The PDK used here is IHP SG13G2 with a modified .lib file: the timing, capacitance and power values were changed, while the .lef, .gds and wire RC files are unchanged. All results below are for the modified .lib, and differ from what the original PDK gives.

$ cat src/rtl/vga_sync_gen.sv
// VGA raster timing generator: pixel/line counters, delayed sync pulses,
// line/frame strobes and a wrapping frame counter on the 25 MHz pixel clock.
module vga_sync_gen #(
   parameter int   H_ACTIVE   = 640,
   parameter int   H_FP       = 16,
   parameter int   H_SYNC     = 96,
   parameter int   H_BP       = 48,
   parameter int   V_ACTIVE   = 480,
   parameter int   V_FP       = 10,
   parameter int   V_SYNC     = 2,
   parameter int   V_BP       = 33,
   parameter logic HS_POL     = 1'b0,
   parameter logic VS_POL     = 1'b0,
   parameter int   SYNC_DELAY = 1
) (
   input  logic       clk25,
   input  logic       Reset,
   input  logic       en,
   output logic [9:0] xpos,
   output logic [9:0] ypos,
   output logic       visible,
   output logic       hsync,
   output logic       vsync,
   output logic       line_start,
   output logic       frame_end,
   output logic [7:0] frame_count
);

   localparam int H_TOTAL = H_ACTIVE + H_FP + H_SYNC + H_BP;
   localparam int V_TOTAL = V_ACTIVE + V_FP + V_SYNC + V_BP;

   if (H_TOTAL > 1024 || V_TOTAL > 1024) begin : g_bad_total
      $fatal(1, "vga_sync_gen: H_TOTAL/V_TOTAL exceed the 10-bit counter range");
   end
   if (SYNC_DELAY < 1 || SYNC_DELAY > 4) begin : g_bad_delay
      $fatal(1, "vga_sync_gen: SYNC_DELAY must be 1..4");
   end

   localparam logic [9:0]  H_MAX    = 10'(H_TOTAL - 1);
   localparam logic [9:0]  V_MAX    = 10'(V_TOTAL - 1);
   localparam logic [10:0] H_ACT    = 11'(H_ACTIVE);
   localparam logic [10:0] V_ACT    = 11'(V_ACTIVE);
   localparam logic [10:0] HS_START = 11'(H_ACTIVE + H_FP);
   localparam logic [10:0] HS_END   = 11'(H_ACTIVE + H_FP + H_SYNC);
   localparam logic [10:0] VS_START = 11'(V_ACTIVE + V_FP);
   localparam logic [10:0] VS_END   = 11'(V_ACTIVE + V_FP + V_SYNC);

   logic [9:0]            x_r, y_r, x_next_s, y_next_s;
   logic [7:0]            fc_r, fc_next_s;
   logic                  hs_raw_s, vs_raw_s;
   logic [SYNC_DELAY-1:0] hs_pipe_r, vs_pipe_r;

   // Next raster position; the frame counter advances on the final pixel of the frame.
   always_comb begin
      x_next_s  = x_r;
      y_next_s  = y_r;
      fc_next_s = fc_r;
      if (x_r == H_MAX) begin
         x_next_s = 10'd0;
         if (y_r == V_MAX) begin
            y_next_s  = 10'd0;
            fc_next_s = fc_r + 8'd1;
         end else begin
            y_next_s  = y_r + 10'd1;
         end
      end else begin
         x_next_s = x_r + 10'd1;
      end
   end

   // Raw sync decode; vsync is evaluated per pixel so its edges fall at xpos == 0.
   always_comb begin
      hs_raw_s = ~HS_POL;
      vs_raw_s = ~VS_POL;
      if (({1'b0, x_r} >= HS_START) && ({1'b0, x_r} < HS_END)) begin
         hs_raw_s = HS_POL;
      end else begin
         hs_raw_s = ~HS_POL;
      end
      if (({1'b0, y_r} >= VS_START) && ({1'b0, y_r} < VS_END)) begin
         vs_raw_s = VS_POL;
      end else begin
         vs_raw_s = ~VS_POL;
      end
   end

   // Counter and sync-delay registers; everything freezes while en is low.
   always_ff @(posedge clk25 or negedge Reset) begin
      if (!Reset) begin
         x_r       <= 10'd0;
         y_r       <= 10'd0;
         fc_r      <= 8'd0;
         hs_pipe_r <= {SYNC_DELAY{~HS_POL}};
         vs_pipe_r <= {SYNC_DELAY{~VS_POL}};
      end else if (en) begin
         x_r          <= x_next_s;
         y_r          <= y_next_s;
         fc_r         <= fc_next_s;
         hs_pipe_r[0] <= hs_raw_s;
         vs_pipe_r[0] <= vs_raw_s;
         for (int i = 1; i < SYNC_DELAY; i++) begin
            hs_pipe_r[i] <= hs_pipe_r[i-1];
            vs_pipe_r[i] <= vs_pipe_r[i-1];
         end
      end
   end

   assign xpos        = x_r;
   assign ypos        = y_r;
   assign frame_count = fc_r;
   assign hsync       = hs_pipe_r[SYNC_DELAY-1];
   assign vsync       = vs_pipe_r[SYNC_DELAY-1];
   assign visible     = ({1'b0, x_r} < H_ACT) && ({1'b0, y_r} < V_ACT);
   assign line_start  = (x_r == 10'd0);
   assign frame_end   = (x_r == 10'd0) && ({1'b0, y_r} == V_ACT);

endmodule

$ cat config.mk
export PLATFORM = ihp-sg13g2
export DESIGN_NAME = vga_sync_gen
export DESIGN_NICKNAME = d
export VERILOG_FILES = /design/src/rtl/vga_sync_gen.sv
export SDC_FILE = /design/constraint.sdc
export NUM_CORES = 1
export LEC_CHECK = 0
export ABC_CLOCK_PERIOD_IN_PS = 1900
export BUFFER_PORTS_ARGS = -buffer_cell sg13g2_buf_2
export CAP_MARGIN = 20
export CORE_AREA = 22 22 111 114
export CTS_CLUSTER_DIAMETER = 120
export DETAILED_ROUTE_END_ITERATION = 8
export DIE_AREA = 0 0 133 136
export GPL_TIMING_DRIVEN = 0
export LIB_FILES = /design/modified/sg13g2_stdcell_typ_1p20V_25C.lib
export PLACE_DENSITY = 0.58
export SLEW_MARGIN = 20
export SYNTH_ARGS = -nofsm -noshare
export SYNTH_HDL_FRONTEND = slang
export SYNTH_SLANG_ARGS = --single-unit
$ cat constraint.sdc
create_clock -name clk25 -period 1.9 [get_ports clk25]
set_input_delay 0.19 -clock clk25 [delete_from_list [all_inputs] [get_ports clk25]]
set_output_delay 0.19 -clock clk25 [all_outputs]
set_load 0.01 [all_outputs]
$ cat ihp-sg13g2_excerpts/config.mk
# Some lines of ihp-sg13g2/config.mk
# A value set with ?= is a default, which the design's own settings replace.
export DONT_USE_CELLS += \
sg13g2_lgcp_1 \
sg13g2_sighold \
sg13g2_slgcp_1 \
sg13g2_dfrbp_2
export IO_PLACER_V ?= Metal2
export IO_PLACER_H ?= Metal3
export CORE_MARGIN ?= 17.5
export PLACE_DENSITY ?= 0.65
export MIN_ROUTING_LAYER    ?= Metal2
export MAX_ROUTING_LAYER    ?= Metal5
$ cat ihp-sg13g2_excerpts/tech.lef
# Some lines of ihp-sg13g2/lef/sg13g2_tech.lef
LAYER Metal2
  TYPE ROUTING ;
  DIRECTION VERTICAL ;
  PITCH 0.48 ;
  WIDTH 0.20 ;
END Metal2
LAYER Metal3
  TYPE ROUTING ;
  DIRECTION HORIZONTAL ;
  PITCH 0.42 ;
  WIDTH 0.20 ;
END Metal3
LAYER Metal4
  TYPE ROUTING ;
  DIRECTION VERTICAL ;
  PITCH 0.48 ;
  WIDTH 0.20 ;
END Metal4
LAYER Metal5
  TYPE ROUTING ;
  DIRECTION HORIZONTAL ;
  PITCH 0.42 ;
  WIDTH 0.20 ;
END Metal5
# Some lines of ihp-sg13g2/lef/sg13g2_stdcell.lef
SITE CoreSite
  CLASS CORE ;
  SIZE 0.48 BY 3.78 ;
END CoreSite
$ cat ihp-sg13g2_excerpts/setRC.tcl
# Some lines of ihp-sg13g2/setRC.tcl
# kohm/um and pF/um, for estimates until the routed wires are extracted.
set_layer_rc -layer Metal2 -resistance 2.53519E-03 -capacitance 1.69121E-04
set_layer_rc -layer Metal3 -resistance 1.54329E-03 -capacitance 1.82832E-04
set_layer_rc -layer Metal4 -resistance 6.31424E-04 -capacitance 1.66454E-04
set_layer_rc -layer Metal5 -resistance 6.84051E-04 -capacitance 8.57431E-05
set_wire_rc -signal -resistance 2.07259E-03 -capacitance 1.73072E-04
set_wire_rc -clock -resistance 2.48603E-03 -capacitance 1.44812E-04
$ cat ihp-sg13g2_excerpts/modified/cells.lib
/* modified .lib (not the original values) */
/* Excerpt of the modified library that the flow read. It holds, for a selection of cell families,
   the type with the most total area after synthesis of run 1. It also covers part of the worst
   setup path after synthesis of run 1. Some of that path's arcs have their delay table, with only
   the index points near the path's slews and loads. Where several tables fit an arc's edges, the
   slowest sets its delay; tables that set no delay on this path are left out. The other tables are
   samples, cut to their first index points. Everything else is left out. */
/* /design/modified/sg13g2_stdcell_typ_1p20V_25C.lib (modified) */
library (sg13g2_stdcell_typ_1p20V_25C) {
  delay_model : table_lookup;
  capacitive_load_unit (1,pf);
  leakage_power_unit : "1pW";
  time_unit : "1ns";
  voltage_unit : "1V";
  nom_voltage : 1.2;
  power_lut_template (POWER_7x7ds1) {
    variable_1 : input_transition_time;
    variable_2 : total_output_net_capacitance;
  }
  lu_table_template (TIMING_DELAY_7x7ds1) {
    variable_1 : input_net_transition;
    variable_2 : total_output_net_capacitance;
  }
  power_lut_template (passive_POWER_7x1ds1) {
    variable_1 : input_transition_time;
  }
  cell (sg13g2_a21oi_1) {
    area : 9.072;
    cell_leakage_power : 40.0669;
    pin (Y) {
      direction : "output";
      function : "!((A1*A2)+B1)";
      timing () {
        related_pin : "A1";
        timing_sense : negative_unate;
        timing_type : combinational;
        cell_rise (TIMING_DELAY_7x7ds1) {
          index_1 ("0.0186, 0.0966, 0.174");
          index_2 ("0.001, 0.0234");
          values ( \
            "0.0436265, 0.166194", \
            "0.0675625, 0.196381", \
            "0.080665, 0.22176" \
          );
        }
      }
    }
    pin (A1) {
      direction : "input";
      capacitance : 0.00364684;
    }
    pin (A2) {
      direction : "input";
      capacitance : 0.00368988;
    }
    pin (B1) {
      direction : "input";
      capacitance : 0.00348273;
    }
  }
  cell (sg13g2_and3_1) {
    area : 12.7008;
    cell_leakage_power : 87.9972;
    pin (X) {
      direction : "output";
      function : "(A*B*C)";
    }
    pin (A) {
      direction : "input";
      capacitance : 0.00228215;
    }
    pin (B) {
      direction : "input";
      capacitance : 0.00226297;
    }
    pin (C) {
      direction : "input";
      capacitance : 0.00227023;
    }
  }
  cell (sg13g2_and4_1) {
    area : 14.5152;
    pin (X) {
      direction : "output";
      function : "(A*B*C*D)";
      timing () {
        related_pin : "B";
        timing_sense : positive_unate;
        timing_type : combinational;
        cell_rise (TIMING_DELAY_7x7ds1) {
          index_1 ("0.0966, 0.174");
          index_2 ("0.001, 0.0234");
          values ( \
            "0.142912, 0.218896", \
            "0.16431, 0.241623" \
          );
        }
      }
    }
    pin (A) {
      direction : "input";
      capacitance : 0.00213279;
    }
    pin (B) {
      direction : "input";
      capacitance : 0.00224621;
    }
    pin (C) {
      direction : "input";
      capacitance : 0.00224207;
    }
    pin (D) {
      direction : "input";
      capacitance : 0.00224924;
    }
  }
  cell (sg13g2_buf_2) {
    area : 9.072;
    cell_leakage_power : 87.1416;
    pin (X) {
      direction : "output";
      function : "A";
      timing () {
        related_pin : "A";
        timing_sense : positive_unate;
        timing_type : combinational;
        cell_rise (TIMING_DELAY_7x7ds1) {
          index_1 ("0.0186, 0.0966");
          index_2 ("0.001, 0.0468");
          values ( \
            "0.0627965, 0.141346", \
            "0.104729, 0.18449" \
          );
        }
      }
    }
    pin (A) {
      direction : "input";
      capacitance : 0.0028288;
    }
  }
  cell (sg13g2_dfrbpq_1) {
    area : 48.9888;
    cell_leakage_power : 219.522;
    pin (Q) {
      direction : "output";
      function : "IQ";
      timing () {
        related_pin : "CLK";
        timing_sense : non_unate;
        timing_type : rising_edge;
        cell_rise (TIMING_DELAY_7x7ds1) {
          index_1 ("0.0186, 0.0966, 0.174");
          index_2 ("0.0234, 0.039");
          values ( \
            "0.223772, 0.267521", \
            "0.262299, 0.306165", \
            "0.288102, 0.331958" \
          );
        }
      }
    }
    pin (CLK) {
      direction : "input";
      capacitance : 0.00240962;
      internal_power () {
        rise_power (passive_POWER_7x1ds1) {
          index_1 ("0.0186, 0.0966");
          values ( \
            "0.00883744, 0.0085284" \
          );
        }
      }
    }
    pin (D) {
      direction : "input";
      capacitance : 0.00123507;
    }
    pin (RESET_B) {
      direction : "input";
      capacitance : 0.00442539;
    }
    ff (IQ,IQN) {
      clear : "RESET_B'";
      clocked_on : "CLK";
      next_state : "D";
    }
  }
  cell (sg13g2_inv_1) {
    area : 5.4432;
    cell_leakage_power : 38.432;
    pin (Y) {
      direction : "output";
      function : "!(A)";
      timing () {
        related_pin : "A";
        timing_sense : negative_unate;
        timing_type : combinational;
        cell_rise (TIMING_DELAY_7x7ds1) {
          index_1 ("0.0186, 0.0966");
          index_2 ("0.001, 0.0234, 0.039");
          values ( \
            "0.0180969, 0.0747093, 0.112761", \
            "0.0350534, 0.112094, 0.151661" \
          );
        }
      }
    }
    pin (A) {
      direction : "input";
      capacitance : 0.00344094;
    }
  }
  cell (sg13g2_mux2_1) {
    area : 18.144;
    cell_leakage_power : 133.023;
    pin (X) {
      direction : "output";
      function : "(!S*A0)+(S*A1)";
      timing () {
        related_pin : "S";
        timing_sense : negative_unate;
        timing_type : combinational;
        when : "(A0 * !A1)";
        cell_fall (TIMING_DELAY_7x7ds1) {
          index_1 ("0.0186, 0.0966");
          index_2 ("0.001, 0.0234");
          values ( \
            "0.121974, 0.180122", \
            "0.151353, 0.209437" \
          );
        }
      }
    }
    pin (A0) {
      direction : "input";
      capacitance : 0.00236347;
    }
    pin (A1) {
      direction : "input";
      capacitance : 0.00245192;
    }
    pin (S) {
      direction : "input";
      capacitance : 0.00429276;
    }
  }
  cell (sg13g2_nand4_1) {
    area : 10.8864;
    cell_leakage_power : 37.5444;
    pin (Y) {
      direction : "output";
      function : "!(A*B*C*D)";
      timing () {
        related_pin : "D";
        timing_sense : negative_unate;
        timing_type : combinational;
        cell_fall (TIMING_DELAY_7x7ds1) {
          index_1 ("0.0186, 0.0966");
          index_2 ("0.001, 0.0234, 0.039");
          values ( \
            "0.0613877, 0.193059, 0.283745", \
            "0.0805076, 0.214589, 0.305542" \
          );
        }
      }
      internal_power () {
        related_pin : "D";
        rise_power (POWER_7x7ds1) {
          index_1 ("0.0186, 0.0966");
          index_2 ("0.001, 0.0234, 0.039");
          values ( \
            "0.00245253, 0.00241314, 0.00241033", \
            "0.00224006, 0.00232572, 0.00227213" \
          );
        }
      }
    }
    pin (A) {
      direction : "input";
      capacitance : 0.00269877;
    }
    pin (B) {
      direction : "input";
      capacitance : 0.00282972;
    }
    pin (C) {
      direction : "input";
      capacitance : 0.00284733;
    }
    pin (D) {
      direction : "input";
      capacitance : 0.00281938;
    }
  }
  cell (sg13g2_nor3_1) {
    area : 9.072;
    cell_leakage_power : 44.6895;
    pin (Y) {
      direction : "output";
      function : "!(A+B+C)";
    }
    pin (A) {
      direction : "input";
      capacitance : 0.00355296;
    }
    pin (B) {
      direction : "input";
      capacitance : 0.00356627;
    }
    pin (C) {
      direction : "input";
      capacitance : 0.00342054;
    }
  }
  cell (sg13g2_nor3_2) {
    area : 16.3296;
    pin (Y) {
      direction : "output";
      function : "!(A+B+C)";
      timing () {
        related_pin : "C";
        timing_sense : negative_unate;
        timing_type : combinational;
        cell_rise (TIMING_DELAY_7x7ds1) {
          index_1 ("0.0186, 0.0966");
          index_2 ("0.001, 0.0468, 0.078");
          values ( \
            "0.0375013, 0.205356, 0.316515", \
            "0.0563172, 0.2291, 0.340839" \
          );
        }
      }
    }
    pin (A) {
      direction : "input";
      capacitance : 0.00679643;
    }
    pin (B) {
      direction : "input";
      capacitance : 0.00678712;
    }
    pin (C) {
      direction : "input";
      capacitance : 0.00657478;
    }
  }
  cell (sg13g2_o21ai_1) {
    area : 9.072;
    cell_leakage_power : 93.7136;
    pin (Y) {
      direction : "output";
      function : "!((A1+A2)*B1)";
      timing () {
        related_pin : "A1";
        timing_sense : negative_unate;
        timing_type : combinational;
        cell_rise (TIMING_DELAY_7x7ds1) {
          index_1 ("0.0186, 0.0966, 0.174");
          index_2 ("0.001, 0.0234, 0.039");
          values ( \
            "0.0588205, 0.196792, 0.291266", \
            "0.0839065, 0.225308, 0.320031", \
            "0.100218, 0.249713, 0.344783" \
          );
        }
      }
    }
    pin (A1) {
      direction : "input";
      capacitance : 0.00289953;
    }
    pin (A2) {
      direction : "input";
      capacitance : 0.00287292;
    }
    pin (B1) {
      direction : "input";
      capacitance : 0.00276028;
    }
  }
  cell (sg13g2_or2_1) {
    area : 9.072;
    pin (X) {
      direction : "output";
      function : "(A+B)";
      timing () {
        related_pin : "A";
        timing_sense : positive_unate;
        timing_type : combinational;
        cell_fall (TIMING_DELAY_7x7ds1) {
          index_1 ("0.174, 0.3294, 0.6408");
          index_2 ("0.001, 0.0234");
          values ( \
            "0.145447, 0.213943", \
            "0.175782, 0.247763", \
            "0.217573, 0.296829" \
          );
        }
      }
    }
    pin (A) {
      direction : "input";
      capacitance : 0.00298719;
    }
    pin (B) {
      direction : "input";
      capacitance : 0.00277952;
    }
  }
  cell (sg13g2_or4_1) {
    area : 14.5152;
    cell_leakage_power : 43.4381;
    pin (X) {
      direction : "output";
      function : "(A+B+C+D)";
    }
    pin (A) {
      direction : "input";
      capacitance : 0.0031313;
    }
    pin (B) {
      direction : "input";
      capacitance : 0.00302155;
    }
    pin (C) {
      direction : "input";
      capacitance : 0.00298191;
    }
    pin (D) {
      direction : "input";
      capacitance : 0.00288257;
    }
  }
  cell (sg13g2_xnor2_1) {
    area : 14.5152;
    cell_leakage_power : 124.651;
    pin (Y) {
      direction : "output";
      function : "!(A^B)";
      timing () {
        related_pin : "A";
        timing_sense : non_unate;
        timing_type : combinational;
        cell_rise (TIMING_DELAY_7x7ds1) {
          index_1 ("0.0186, 0.0966, 0.174");
          index_2 ("0.001, 0.0234, 0.039");
          values ( \
            "0.0386212, 0.132355, 0.196206", \
            "0.0581758, 0.155194, 0.219304", \
            "0.0703235, 0.174921, 0.239585" \
          );
        }
      }
      internal_power () {
        related_pin : "B";
        rise_power (POWER_7x7ds1) {
          index_1 ("0.0186, 0.0966, 0.174");
          index_2 ("0.001, 0.0234, 0.039");
          values ( \
            "0.00652282, 0.00649571, 0.00634773", \
            "0.00624633, 0.0063756, 0.00634418", \
            "0.0062509, 0.00638703, 0.00634194" \
          );
        }
      }
    }
    pin (A) {
      direction : "input";
      capacitance : 0.0053407;
    }
    pin (B) {
      direction : "input";
      capacitance : 0.00483389;
    }
  }
}
Results with the modified .lib:
The excerpt's cells in the synthesized netlist of run 1

Cells by type:

| cell                          | number | area (µm²) |
|---|---|---|
| dfrbpq_1                      | 30     | 1,469.7 |
| xnor2_1                       | 17     | 246.8 |
| nand4_1                       | 10     | 108.9 |
| o21ai_1                       | 9      | 81.6 |
| nor3_1                        | 6      | 54.4 |
| and3_1                        | 4      | 50.8 |
| inv_1                         | 9      | 49.0 |
| nor3_2                        | 3      | 49.0 |
| a21oi_1                       | 2      | 18.1 |
| buf_2                         | 2      | 18.1 |
| mux2_1                        | 1      | 18.1 |
| and4_1                        | 1      | 14.5 |
| or4_1                         | 1      | 14.5 |
| or2_1                         | 1      | 9.1 |
| types not in the excerpt (11) | 42     | 404.6 |
| total                         | 138    | 2,607.3 |

Cell delays on the worst setup path before layout of run 1

No wires, ideal clock.

Path kind: reg-to-reg
Launch clock arrival: 0.0000 ns

Arc by arc:

| cell     | timing arc | edge in and out | input transition (ns) | output load (pF) | arc delay (ns) | arrival at the output (ns) |
|---|---|---|---|---|---|---|
| dfrbpq_1 | CLK to Q   | rise to rise    | 0.0000                | 0.0270           | 0.2246         | 0.2246 |
| and4_1   | B to X     | rise to rise    | 0.1187                | 0.0029           | 0.1554         | 0.3800 |
| buf_2    | A to X     | rise to rise    | 0.0360                | 0.0160           | 0.0980         | 0.4780 |
| nand4_1  | D to Y     | rise to fall    | 0.0501                | 0.0218           | 0.1923         | 0.6703 |
| or2_1    | A to X     | fall to fall    | 0.2015                | 0.0145           | 0.1925         | 0.8628 |
| nor3_2   | C to Y     | fall to rise    | 0.0652                | 0.0043           | 0.0612         | 0.9240 |
| mux2_1   | S to X     | rise to fall    | 0.0574                | 0.0012           | 0.1372         | 1.0612 |

Data arrival time: 1.0612 ns
Data required time: 1.7785 ns
Path slack: 0.7173 ns

Results with the modified .lib:
==> qor.csv, run 1 <==
metric,value,unit
final period utilization,76.4,%
root buffer cell,buf_4,
synthesized area,2610,um2
Die W,133,um
Worst Setup End Kind,output port,
Setup TNS Final,0,ns
ratio of cells with drive above 1 in the final layout,26.2,%
Worst Path Required,1.71,ns
Die H,136,um
# Post-CTS Setup Buffers,0,
crit-path max FO,8,
Core ar.,8060,um2
vias in the first global route,1134,
global-route usage over all layers,3.98,%
"Net Count, Synth",141,
Syn. warnings,1,
# nets final,194,
Peak VDD IR,4.34,mV
largest family of logic cells by synthesized area,simple AND/OR/NAND/NOR gates,
Max Buffers Root-to-Sink,2,
clock latency on the worst-skew pair,0.25,ns
synth unique cells,25,
layout overhead on the synthesized area,19.7,%
cell chain of the critical path,"buf_2, buf_1, nor3_1, and3_1, and3_1, buf_2",
worst reg2reg startpoint,xpos[7]$_DFFE_PN0P_,
XOR/XNOR share of the synthesized area,12.8,%
kind of cell adding the most delay to the critical path,simple AND/OR/NAND/NOR gates,
reg2reg end,frame_count[3]$_DFFE_PN0P_,
post-synthesis register bit count,30,
First-pass DRT Iterations,3,
CP peak stage delay,0.20,ns
Final Non-Filler Cells,191,
GR Overflow Total,0,
worst reg2reg path depth,7,
post-route ant nets,0,
Worst EP arrival,1.26,ns
Worst slew margin,88.9,%
Initial Utilization,32.4,%
Vias/cell,5.87,
# setup viols final,0,
clk_skew,0.00436,ns
IO Port Bufs,35,
TAP cells,0,
clk sink count,30,
"Hold-fix buffers, CTS",0,
Initial DRC Count,45,
CTS tree,built,
row count,24,
worst hold slack,0.127,ns
"commonest non-fill, non-tap cell in the layout",buf_2,
dpl cells,180,
WHS Path Cells,2,
Max Slew Vio Count,0,
max-fanout violation count,0,
average size of a mapped cell,18.9,um2
Post-CTS Resized,0,
crit path time final,1.45,ns
hold endpoint,xpos[0]$_DFFE_PN0P_,
Reg2Reg Setup Slack,0.49,ns
worst min path class,in -> reg,
Buf/Inv on CP,3,
via count,1121,
cell at the slowest stage of the critical path,nor3_1,
sequential element share of the synthesized area,56.4,%
Pwr per Cell Area,389,nW/um2
Final HPWL DP,3.82,mm
most frequent cells in the layout,"buf_2 (37), dfrbpq_1 (30), xnor2_1 (17)",
final core occ,38.7,%
"Reg clk slew, reported paths",0.04,ns
min-delay src,en,
routed wire length per instance,26.6,um
boundary pin count,36,
routability cong.,0.509,
Max-cap violations,0,
drt drc,0,
cells after synthesis,138,
largest net degree at the start of global routing,9,
CTS HTree Levels,3,
"Hold Vio Cnt, Final",0,
first-pass GRT wire length,7.57,mm
DP Area,2980,um2
compound-cell area share of the yosys netlist,4.24,%
status,"finished, final reports clean",
CTS Buf Count,9,
Simple-Gate Fraction of Synth Area,23.0,%
setup repair after global routing missed its margin,no,
"Design Area, Final",3120,um2
Tightest Pin Transition,0.278,ns
antenna violations before repair,0,
leak pwr,131,nW
drt total wl,5.09,mm
Peak Freq,689,MHz
mux share of post-synthesis cell area,0.696,%
Antenna Cells,0,
Setup CP Type,reg -> out,
Startpoint Class,flip-flop,
Die ar.,18100,um2
-- final cells by class --
class / instances / area, um2
plain buffers: 3 / 25.4
inverters: 9 / 49.0
multi-input cells: 96 / 1060
repair buffers: 42 / 368
clock buffers: 11 / 145
fillers: 524 / 4940
flip-flops and latches: 30 / 1470
-- Yosys cell counts --
cell type	count	area [um2]
nor4_2	1	21.8
inv_1	9	49.0
a21oi_1	2	18.1
nor2b_1	2	18.1
nand3_1	10	90.7
nor4_1	2	21.8
nor3_2	3	49.0
or4_1	1	14.5
xor2_1	6	87.1
xnor2_1	17	247
or2_1	1	9.07
nor3_1	6	54.4
nand2_1	10	72.6
dfrbpq_1	30	1470
a22oi_1	1	10.8
mux2_1	1	18.1
buf_1	1	7.26
o21ai_1	9	81.6
and4_1	1	14.5
buf_2	2	18.1
or3_1	1	12.7
nor2_1	6	43.5
nand4_1	10	109
and2_1	2	18.1
and3_1	4	50.8
-- sequential cells by signal (all words and copies together), names as in the netlist --
name,flops
xpos,10
ypos,10
frame_count,8
hsync,1
vsync,1
-- where the power goes --
part | internal [W] | switching, W
Clock | 0.0000956 | 0.000139
Combinational | 0.0000595 | 0.0000904
Sequential | 0.000756 | 0.0000729
Total | 0.000911 | 0.000302
-- kinds of logic (layout without fill, tap and decap cells) --
kind of cell / count (synthesis) / after routing
multiplexers: 1 / 1
flip-flops: 30 / 30
XOR/XNOR: 23 / 23
AND/OR/NAND/NOR: 60 / 60
AO/OA/AOI/OAI: 12 / 12
buffers and inverters: 12 / 65
-- how the worst max path moves through the flow --
stage,start,to,slack [ns],cells after the start
2_1_floorplan,xpos[0]$_DFFE_PN0P_,ypos[9]$_DFFE_PN0P_,0.72,6
3_3_place_gp,en,ypos[9]$_DFFE_PN0P_,0.52,7
3_5_place_dp,xpos[7]$_DFFE_PN0P_,frame_count[3]$_DFFE_PN0P_,0.50,7
4_1_cts,xpos[7]$_DFFE_PN0P_,frame_end,0.43,6
5_1_grt,xpos[7]$_DFFE_PN0P_,frame_end,0.33,6
6_report,xpos[7]$_DFFE_PN0P_,frame_end,0.45,6
-- routing by layer --
metal   global-route usage [%]  vias to the layer above  routed length (um)
Metal5                       0                        -                   0
Metal4                       0                        0                  11
Metal3                    6.52                        2                2400
Metal2                    9.83                      508                2680
Metal1                       -                      611                   -
-- stage by stage --
step / power (W) / setup slack, ns
finish: 0.00121 / 0.449
global route: 0.00128 / 0.332
CTS: 0.00123 / 0.429
detailed placement: 0.000990 / 0.502
global placement: 0.000981 / 0.522
floorplan: 0.000904 / 0.717
Note: power is estimated with default switching activity, not from simulation.
==> inputs of run 2 (changes only) <==
--- a/config.mk
+++ b/config.mk
@@ -5,13 +5,14 @@
 export SDC_FILE = /design/constraint.sdc
 export NUM_CORES = 1
 export LEC_CHECK = 0
-export ABC_CLOCK_PERIOD_IN_PS = 1900
+export ABC_AREA = 1
+export ABC_CLOCK_PERIOD_IN_PS = 1380
 export BUFFER_PORTS_ARGS = -buffer_cell sg13g2_buf_2
 export CAP_MARGIN = 20
-export CORE_AREA = 22 22 111 114
+export CORE_AREA = 22 22 114 117
 export CTS_CLUSTER_DIAMETER = 120
 export DETAILED_ROUTE_END_ITERATION = 8
-export DIE_AREA = 0 0 133 136
+export DIE_AREA = 0 0 136 139
 export GPL_TIMING_DRIVEN = 0
 export LIB_FILES = /design/modified/sg13g2_stdcell_typ_1p20V_25C.lib
 export PLACE_DENSITY = 0.58
==> constraint.sdc (replaced) <==
create_clock -name clk25 -period 1.38 [get_ports clk25]
set_input_delay 0.138 -clock clk25 [delete_from_list [all_inputs] [get_ports clk25]]
set_output_delay 0.138 -clock clk25 [all_outputs]
set_load 0.01 [all_outputs]
Results with the modified .lib:
==> run 2 against run 1 <==
Power increased by 42%. Global-route usage increased by 0.33 points. Design area increased by 5.3%. Combinational power increased by 79%. Non-clock buffer count decreased by 4. Via count increased by 17%. Worst hold slack got worse by 0.051 ns. Sequential power increased by 36%. Sequential share of layout area decreased by 2.4 points. Flip-flop and latch count unchanged. Die area increased by 4.5%. Largest cell class unchanged. Largest power group unchanged.
==> qor.csv, run 2 <==
metric,value,unit,change
Core ar.,8320,um2,+3.2%
Max Slew Vio Count,0,,unchanged
Die ar.,18900,um2,+4.5%
final period utilization,86.8,%,
cells after synthesis,179,,+30%
CTS tree,built,,
CTS HTree Levels,3,,unchanged
Post-CTS Resized,0,,unchanged
"top cells by area, synth","dfrbpq_1 (53%), nand2_1 (8.8%), xnor2_1 (7.3%), nand3_1 (4.6%), inv_1 (4.3%)",,
crit path time final,1.20,ns,
GR Overflow Total,0,,unchanged
TAP cells,0,,unchanged
Startpoint Class,flip-flop,,
Metal2 Routed Length,2.76,mm,+3.0%
Initial Utilization,33.5,%,+1.2 points
Initial DRC Count,40,,-11%
setup ws final,0.183,ns,-0.266 ns
CTS Buf Count,9,,unchanged
synth unique cells,18,,-28%
Worst slew margin,90.5,%,+1.6 points
drt drc,0,,unchanged
global-route usage over all layers,4.31,%,+0.33 points
largest family of logic cells by synthesized area,simple AND/OR/NAND/NOR gates,,
max-fanout violation count,0,,unchanged
Max Buffers Root-to-Sink,2,,unchanged
row count,24,,unchanged
Worst Path Required,1.24,ns,-0.47 ns
ratio of cells with drive above 1 in the final layout,21.3,%,-4.9 points
setup repair after global routing missed its margin,no,,
"Reg clk slew, reported paths",0.04,ns,about the same
mux share of post-synthesis cell area,0,%,-0.70 points
boundary pin count,36,,unchanged
"Net Count, Synth",182,,+29%
"area leader, netlist",dfrbpq_1,,
"count leader, synth",nand2_1,,
routability cong.,0.470,,-7.7%
Top Metal Used,Metal4,,
Worst EP arrival,1.06,ns,-0.20 ns
antenna violations before repair,0,,unchanged
worst reg2reg path depth,8,,+1
Setup CP Type,reg -> out,,
sequential element share of the synthesized area,52.7,%,-3.7 points
"commonest non-fill, non-tap cell in the layout",buf_2,,
average size of a mapped cell,15.6,um2,-18%
root buffer cell,buf_4,,
First-pass DRT Iterations,4,,+1
Die W,136,um,+2.3%
Peak VDD IR,3.18,mV,-27%
# setup viols final,0,,unchanged
Pwr per Cell Area,526,nW/um2,+35%
layout overhead on the synthesized area,17.9,%,
first-pass GRT wire length,8.53,mm,+13%
Peak Freq,835,MHz,
"top cells by count, synth","nand2_1 (34), dfrbpq_1 (30), inv_1 (22), nor2_1 (15)",,
post-route ant nets,0,,unchanged
Metal4 routed WL,87,um,+690%
IO Port Bufs,35,,unchanged
Die H,139,um,+2.2%
Simple-Gate Fraction of Synth Area,29.7,%,+6.7 points
Antenna Cells,0,,unchanged
WHS Path Cells,2,,unchanged
most frequent cells in the layout,"buf_2 (35), nand2_1 (34), dfrbpq_1 (30), inv_1 (22), nor2_1 (15)",,
Vias/cell,5.69,,-3.1%
Worst Setup End Kind,output port,,
worst min path class,in -> reg,,
largest net degree at the start of global routing,9,,unchanged
synthesized area,2790,um2,+7.0%
compound-cell area share of the yosys netlist,3.58,%,-0.67 points
clk_skew,0.00724,ns,+0.00288 ns
# nets final,233,,+20%
final core occ,39.5,%,+0.79 points
clk sink count,30,,unchanged
Syn. warnings,1,,unchanged
leak pwr,132,nW,+1.2%
Max-cap violations,0,,unchanged
pre-CTS WS,0.166,ns,-0.336 ns
crit-path max FO,4,,-4
clock latency on the worst-skew pair,0.26,ns,about the same
"Design Area, Final",3290,um2,+5.3%
Setup TNS Final,0,ns,unchanged
DR WL Metal3,2.60,mm,+8.6%
DP Area,3140,um2,+5.6%
drt total wl,5.45,mm,+7.1%
routed wire length per instance,23.7,um,-11%
"Hold Vio Cnt, Final",0,,unchanged
total power,0.00173,W,+42%
Layout fillers,555,,+5.9%
via count,1308,,+17%
Tightest Pin Transition,0.238,ns,-0.0396 ns
post-synthesis register bit count,30,,unchanged
"Hold-fix buffers, CTS",0,,unchanged
vias in the first global route,1339,,+18%
status,"finished, final reports clean",,
ys flop type,dfrbpq_1,,
XOR/XNOR share of the synthesized area,8.85,%,-4.0 points
Final HPWL DP,4.31,mm,+13%
# Post-CTS Setup Buffers,0,,unchanged
Yosys top cell area share,52.7,%,-3.7 points
run 2: cell types whose count changed after synthesis, moves of 4 or more:
| cell | previous run | this run |
|---|---|---|
| inv_1 | 9 | 22 |
| nor2_1 | 6 | 15 |
| nand3_1 | 10 | 14 |
| nand2_1 | 10 | 34 |
| nor2b_1 | 2 | 6 |
| nand2b_1 | 0 | 7 |
run 2: worst max-delay path, stage by stage (launching register included):
cell and delay (ns):
dfrbpq_1 0.20, inv_1 0.04, nand2b_1 0.06, nor3_1 0.09, nand2_1 0.05, nor2_1 0.11
nand3_1 0.07, nor2b_1 0.07, buf_2 0.11
run 2: cell families (layout without fill, tap and decap cells):
family          count (synthesis)  count (layout)
xor+xnor                       17              17
flops                          30              30
buf+inv                        23              74
compound gates                 11              11
simple gates                   98              98
run 2: path summary, 6_finish.rpt:
kind,slack [ns],endpoint,start
worst max-delay path,0.18,frame_end,xpos[1]$_DFFE_PN0P_
worst min-delay path,0.08,xpos[0]$_DFFE_PN0P_,en
worst max register to register,0.20,ypos[3]$_DFFE_PN0P_,xpos[0]$_DFFE_PN0P_
worst min register to register,0.27,frame_count[5]$_DFFE_PN0P_,frame_count[5]$_DFFE_PN0P_
max in group asynchronous,0.71,xpos[0]$_DFFE_PN0P_,Reset
min in group asynchronous,0.09,frame_count[4]$_DFFE_PN0P_,Reset
run 2: per-layer routing:
layer | vias to the layer above | global-route usage, %
Metal1 | 705 | -
Metal2 | 587 | 9.92
Metal3 | 16 | 7.53
Metal4 | 0 | 0
Metal5 | - | 0
run 2: area by class of cell:
cell class                 instances  area (um2)  share of cell area, %
buffer                             1        23.6                  0.717
clock buffer                      11         145                   4.42
multi-input combinational        126        1180                   35.8
sequential                        30        1470                   44.7
timing repair buffer              40         354                   10.8
inverter                          22         120                   3.64
run 2: where the power goes:
group | internal (W) | switching, W
logic | 0.0000943 | 0.000174
clock network | 0.000132 | 0.000199
registers | 0.00105 | 0.0000786
run 2: stage by stage:
stage,hold WS (ns),std cells
after floorplan,0.199,179
after global placement,0.262,214
after detailed placement,0.262,219
after CTS,0.0655,230
after global routing,0.0600,230
final,0.0753,230
==> inputs of run 3 (changes only) <==
--- a/config.mk
+++ b/config.mk
@@ -6,8 +6,8 @@
 export NUM_CORES = 1
 export LEC_CHECK = 0
 export ABC_AREA = 1
-export ABC_CLOCK_PERIOD_IN_PS = 1380
-export BUFFER_PORTS_ARGS = -buffer_cell sg13g2_buf_2
+export ABC_CLOCK_PERIOD_IN_PS = 1000
+export BUFFER_PORTS_ARGS = -buffer_cell sg13g2_buf_1
 export CAP_MARGIN = 20
 export CORE_AREA = 22 22 114 117
 export CTS_CLUSTER_DIAMETER = 120
@@ -15,7 +15,8 @@
 export DIE_AREA = 0 0 136 139
 export GPL_TIMING_DRIVEN = 0
 export LIB_FILES = /design/modified/sg13g2_stdcell_typ_1p20V_25C.lib
-export PLACE_DENSITY = 0.58
+export PLACE_DENSITY = 0.6
+export SKIP_LAST_GASP = 1
 export SLEW_MARGIN = 20
 export SYNTH_ARGS = -nofsm -noshare
 export SYNTH_HDL_FRONTEND = slang
==> constraint.sdc (replaced) <==
create_clock -name clk25 -period 1 [get_ports clk25]
set_input_delay 0.1 -clock clk25 [delete_from_list [all_inputs] [get_ports clk25]]
set_output_delay 0.1 -clock clk25 [all_outputs]
set_load 0.01 [all_outputs]
Results with the modified .lib:
==> run 3 against run 2 <==
The run now ends with setup timing unresolved. Design area increased by 7.6%. First-iteration DRC count up 140%. Sequential share of layout area shrank 2.8 points. Die area is the same. Register-to-register slack got worse by 0.26 ns. Global-route usage rose by 0.087 points. Via count grew 3.4%. Power up 41%. Worst setup slack got worse by 0.25 ns. Cell count is 9.6% higher. Sequential power rose by 39%. Highest routed layer unchanged.
==> qor.csv, run 3 (same netlist as run 2, synthesis figures left out) <==
metric,value,unit,change
leak pwr,127,nW,-4.3%
CTS HTree Levels,3,,unchanged
Pwr per Cell Area,688,nW/um2,+31%
Tightest Pin Transition,0.244,ns,+0.00624 ns
Max Buffers Root-to-Sink,2,,unchanged
ratio of cells with drive above 1 in the final layout,18.3,%,-3.1 points
via count,1353,,+3.4%
boundary pin count,36,,unchanged
Startpoint Class,flip-flop,,
pre-CTS WS,-0.265,ns,-0.431 ns
first-pass GRT wire length,8.76,mm,+2.7%
Peak VDD IR,3.78,mV,+19%
root buffer cell,buf_4,,
global-route usage over all layers,4.39,%,+0.087 points
Setup CP Type,reg -> out,,
"Hold-fix buffers, CTS",0,,unchanged
Worst Setup End Kind,output port,,
Initial DRC Count,94,,+140%
# nets final,255,,+9.4%
clock latency on the worst-skew pair,0.26,ns,about the same
drt drc,0,,unchanged
Final Non-Filler Cells,252,,+9.6%
post-route ant nets,0,,unchanged
Final HPWL DP,4.30,mm,-0.38%
Vias/cell,5.37,,-5.6%
vias in the first global route,1378,,+2.9%
"Hold Vio Cnt, Final",0,,unchanged
Initial Utilization,33.5,%,unchanged
failing checks,setup timing,,
Layout fillers,543,,-2.2%
setup ws final,-0.0679,ns,-0.251 ns
row count,24,,unchanged
final period utilization,107,%,
CTS Buf Count,9,,unchanged
setup repair after global routing missed its margin,yes,,
DR WL Metal3,2.64,mm,+1.5%
layout overhead on the synthesized area,26.9,%,
Peak Freq,936,MHz,
Max Slew Vio Count,0,,unchanged
DP Area,3080,um2,-2.0%
worst min path class,in -> async,,
Die ar.,18900,um2,unchanged
routability cong.,0.478,,+1.7%
Worst Path Required,0.90,ns,-0.34 ns
crit-path max FO,2,,-2
First-pass DRT Iterations,4,,unchanged
Metal2 Routed Length,3.15,mm,+14%
drt total wl,5.88,mm,+7.9%
Die W,136,um,unchanged
GR Overflow Total,0,,unchanged
max-fanout violation count,0,,unchanged
dpl cells,219,,unchanged
most frequent cells in the layout,"buf_1 (55), nand2_1 (28), dfrbpq_1 (23), inv_1 (19)",,
Metal4 routed WL,88,um,+1.1%
TAP cells,0,,unchanged
Max-cap violations,0,,unchanged
Antenna Cells,0,,unchanged
Die H,139,um,unchanged
IO Port Bufs,35,,unchanged
Worst EP arrival,0.97,ns,-0.09 ns
crit path time final,1.07,ns,
Worst slew margin,90.3,%,-0.25 points
CTS tree,built,,
"Reg clk slew, reported paths",0.04,ns,about the same
clk_skew,0.00409,ns,-0.00315 ns
clk sink count,30,,unchanged
antenna violations before repair,0,,unchanged
"Design Area, Final",3540,um2,+7.6%
"commonest non-fill, non-tap cell in the layout",buf_1,,
largest net degree at the start of global routing,9,,unchanged
Core ar.,8320,um2,unchanged
# setup viols final,10,,+10
routed wire length per instance,23.3,um,-1.6%
status,"complete, but fails checks",,
-- run 3: changes by cell type in the layout (fill, tap and decap cells not counted), sizes merged --
| cell | before | now |
|---|---|---|
| buf | 52 | 74 |
-- run 3: layout make-up --
class | count | area (um2) | share of cell area [%]
sequential | 30 | 1480 | 41.9
clock buffer | 11 | 145 | 4.10
multi-input combinational | 126 | 1230 | 34.8
inverter | 22 | 125 | 3.54
timing repair buffer | 62 | 532 | 15.0
buffer | 1 | 23.6 | 0.667
-- run 3: per-layer routing --
metal / GRT usage, % / share of wire, % / vias up
Metal3: 7.32 / 45 / 19
Metal1: - / - / 743
Metal5: 0 / 0 / -
Metal2: 10.6 / 54 / 591
Metal4: 0 / 1.5 / 0
-- run 3: worst max-delay path: stages, from the launching register on --
cell and delay, ns:
dfrbpq_2 0.20, nand2_2 0.05, inv_2 0.03, nand4_1 0.13, nor3_2 0.11, nor2b_2 0.10, buf_2 0.10
-- run 3: power by group --
part / switching [W] / internal, W / total [W]
Clock: 0.000273 / 0.000182 / 0.000455
Combinational: 0.000273 / 0.000136 / 0.000409
Sequential: 0.000109 / 0.00146 / 0.00157
-- run 3: what timing repair did --
item	CTS	global route
resized for setup	19	17
setup buffers	15	7
endpoints found under the setup margin	16	18
pin swaps	10	11
-- run 3: worst paths after layout --
kind	end	startpoint	cells past startpoint	slack (ns)
setup / recovery	frame_end	ypos[6]$_DFFE_PN0P_	6	-0.07
hold / removal	xpos[5]$_DFFE_PN0P_	Reset	1	0.08
setup reg to reg	ypos[9]$_DFFE_PN0P_	xpos[1]$_DFFE_PN0P_	10	-0.06
hold reg to reg	frame_count[4]$_DFFE_PN0P_	frame_count[4]$_DFFE_PN0P_	1	0.27
max in group asynchronous	xpos[0]$_DFFE_PN0P_	Reset	3	0.31
min in group clk25	xpos[0]$_DFFE_PN0P_	en	2	0.08
-- run 3: stage by stage --
step | hold WS [ns] | power [W] | setup TNS (ns) | util, %
finish | 0.0831 | 0.00243 | -0.396 | 42.5
global route | 0.0759 | 0.00259 | -1.17 | 42.5
CTS | 0.0726 | 0.00245 | -0.200 | 40.8
detailed placement | 0.263 | 0.00194 | -2.26 | 37.0
global placement | 0.260 | 0.00192 | -3.93 | 36.6
floorplan | 0.161 | 0.00178 | 0 | -
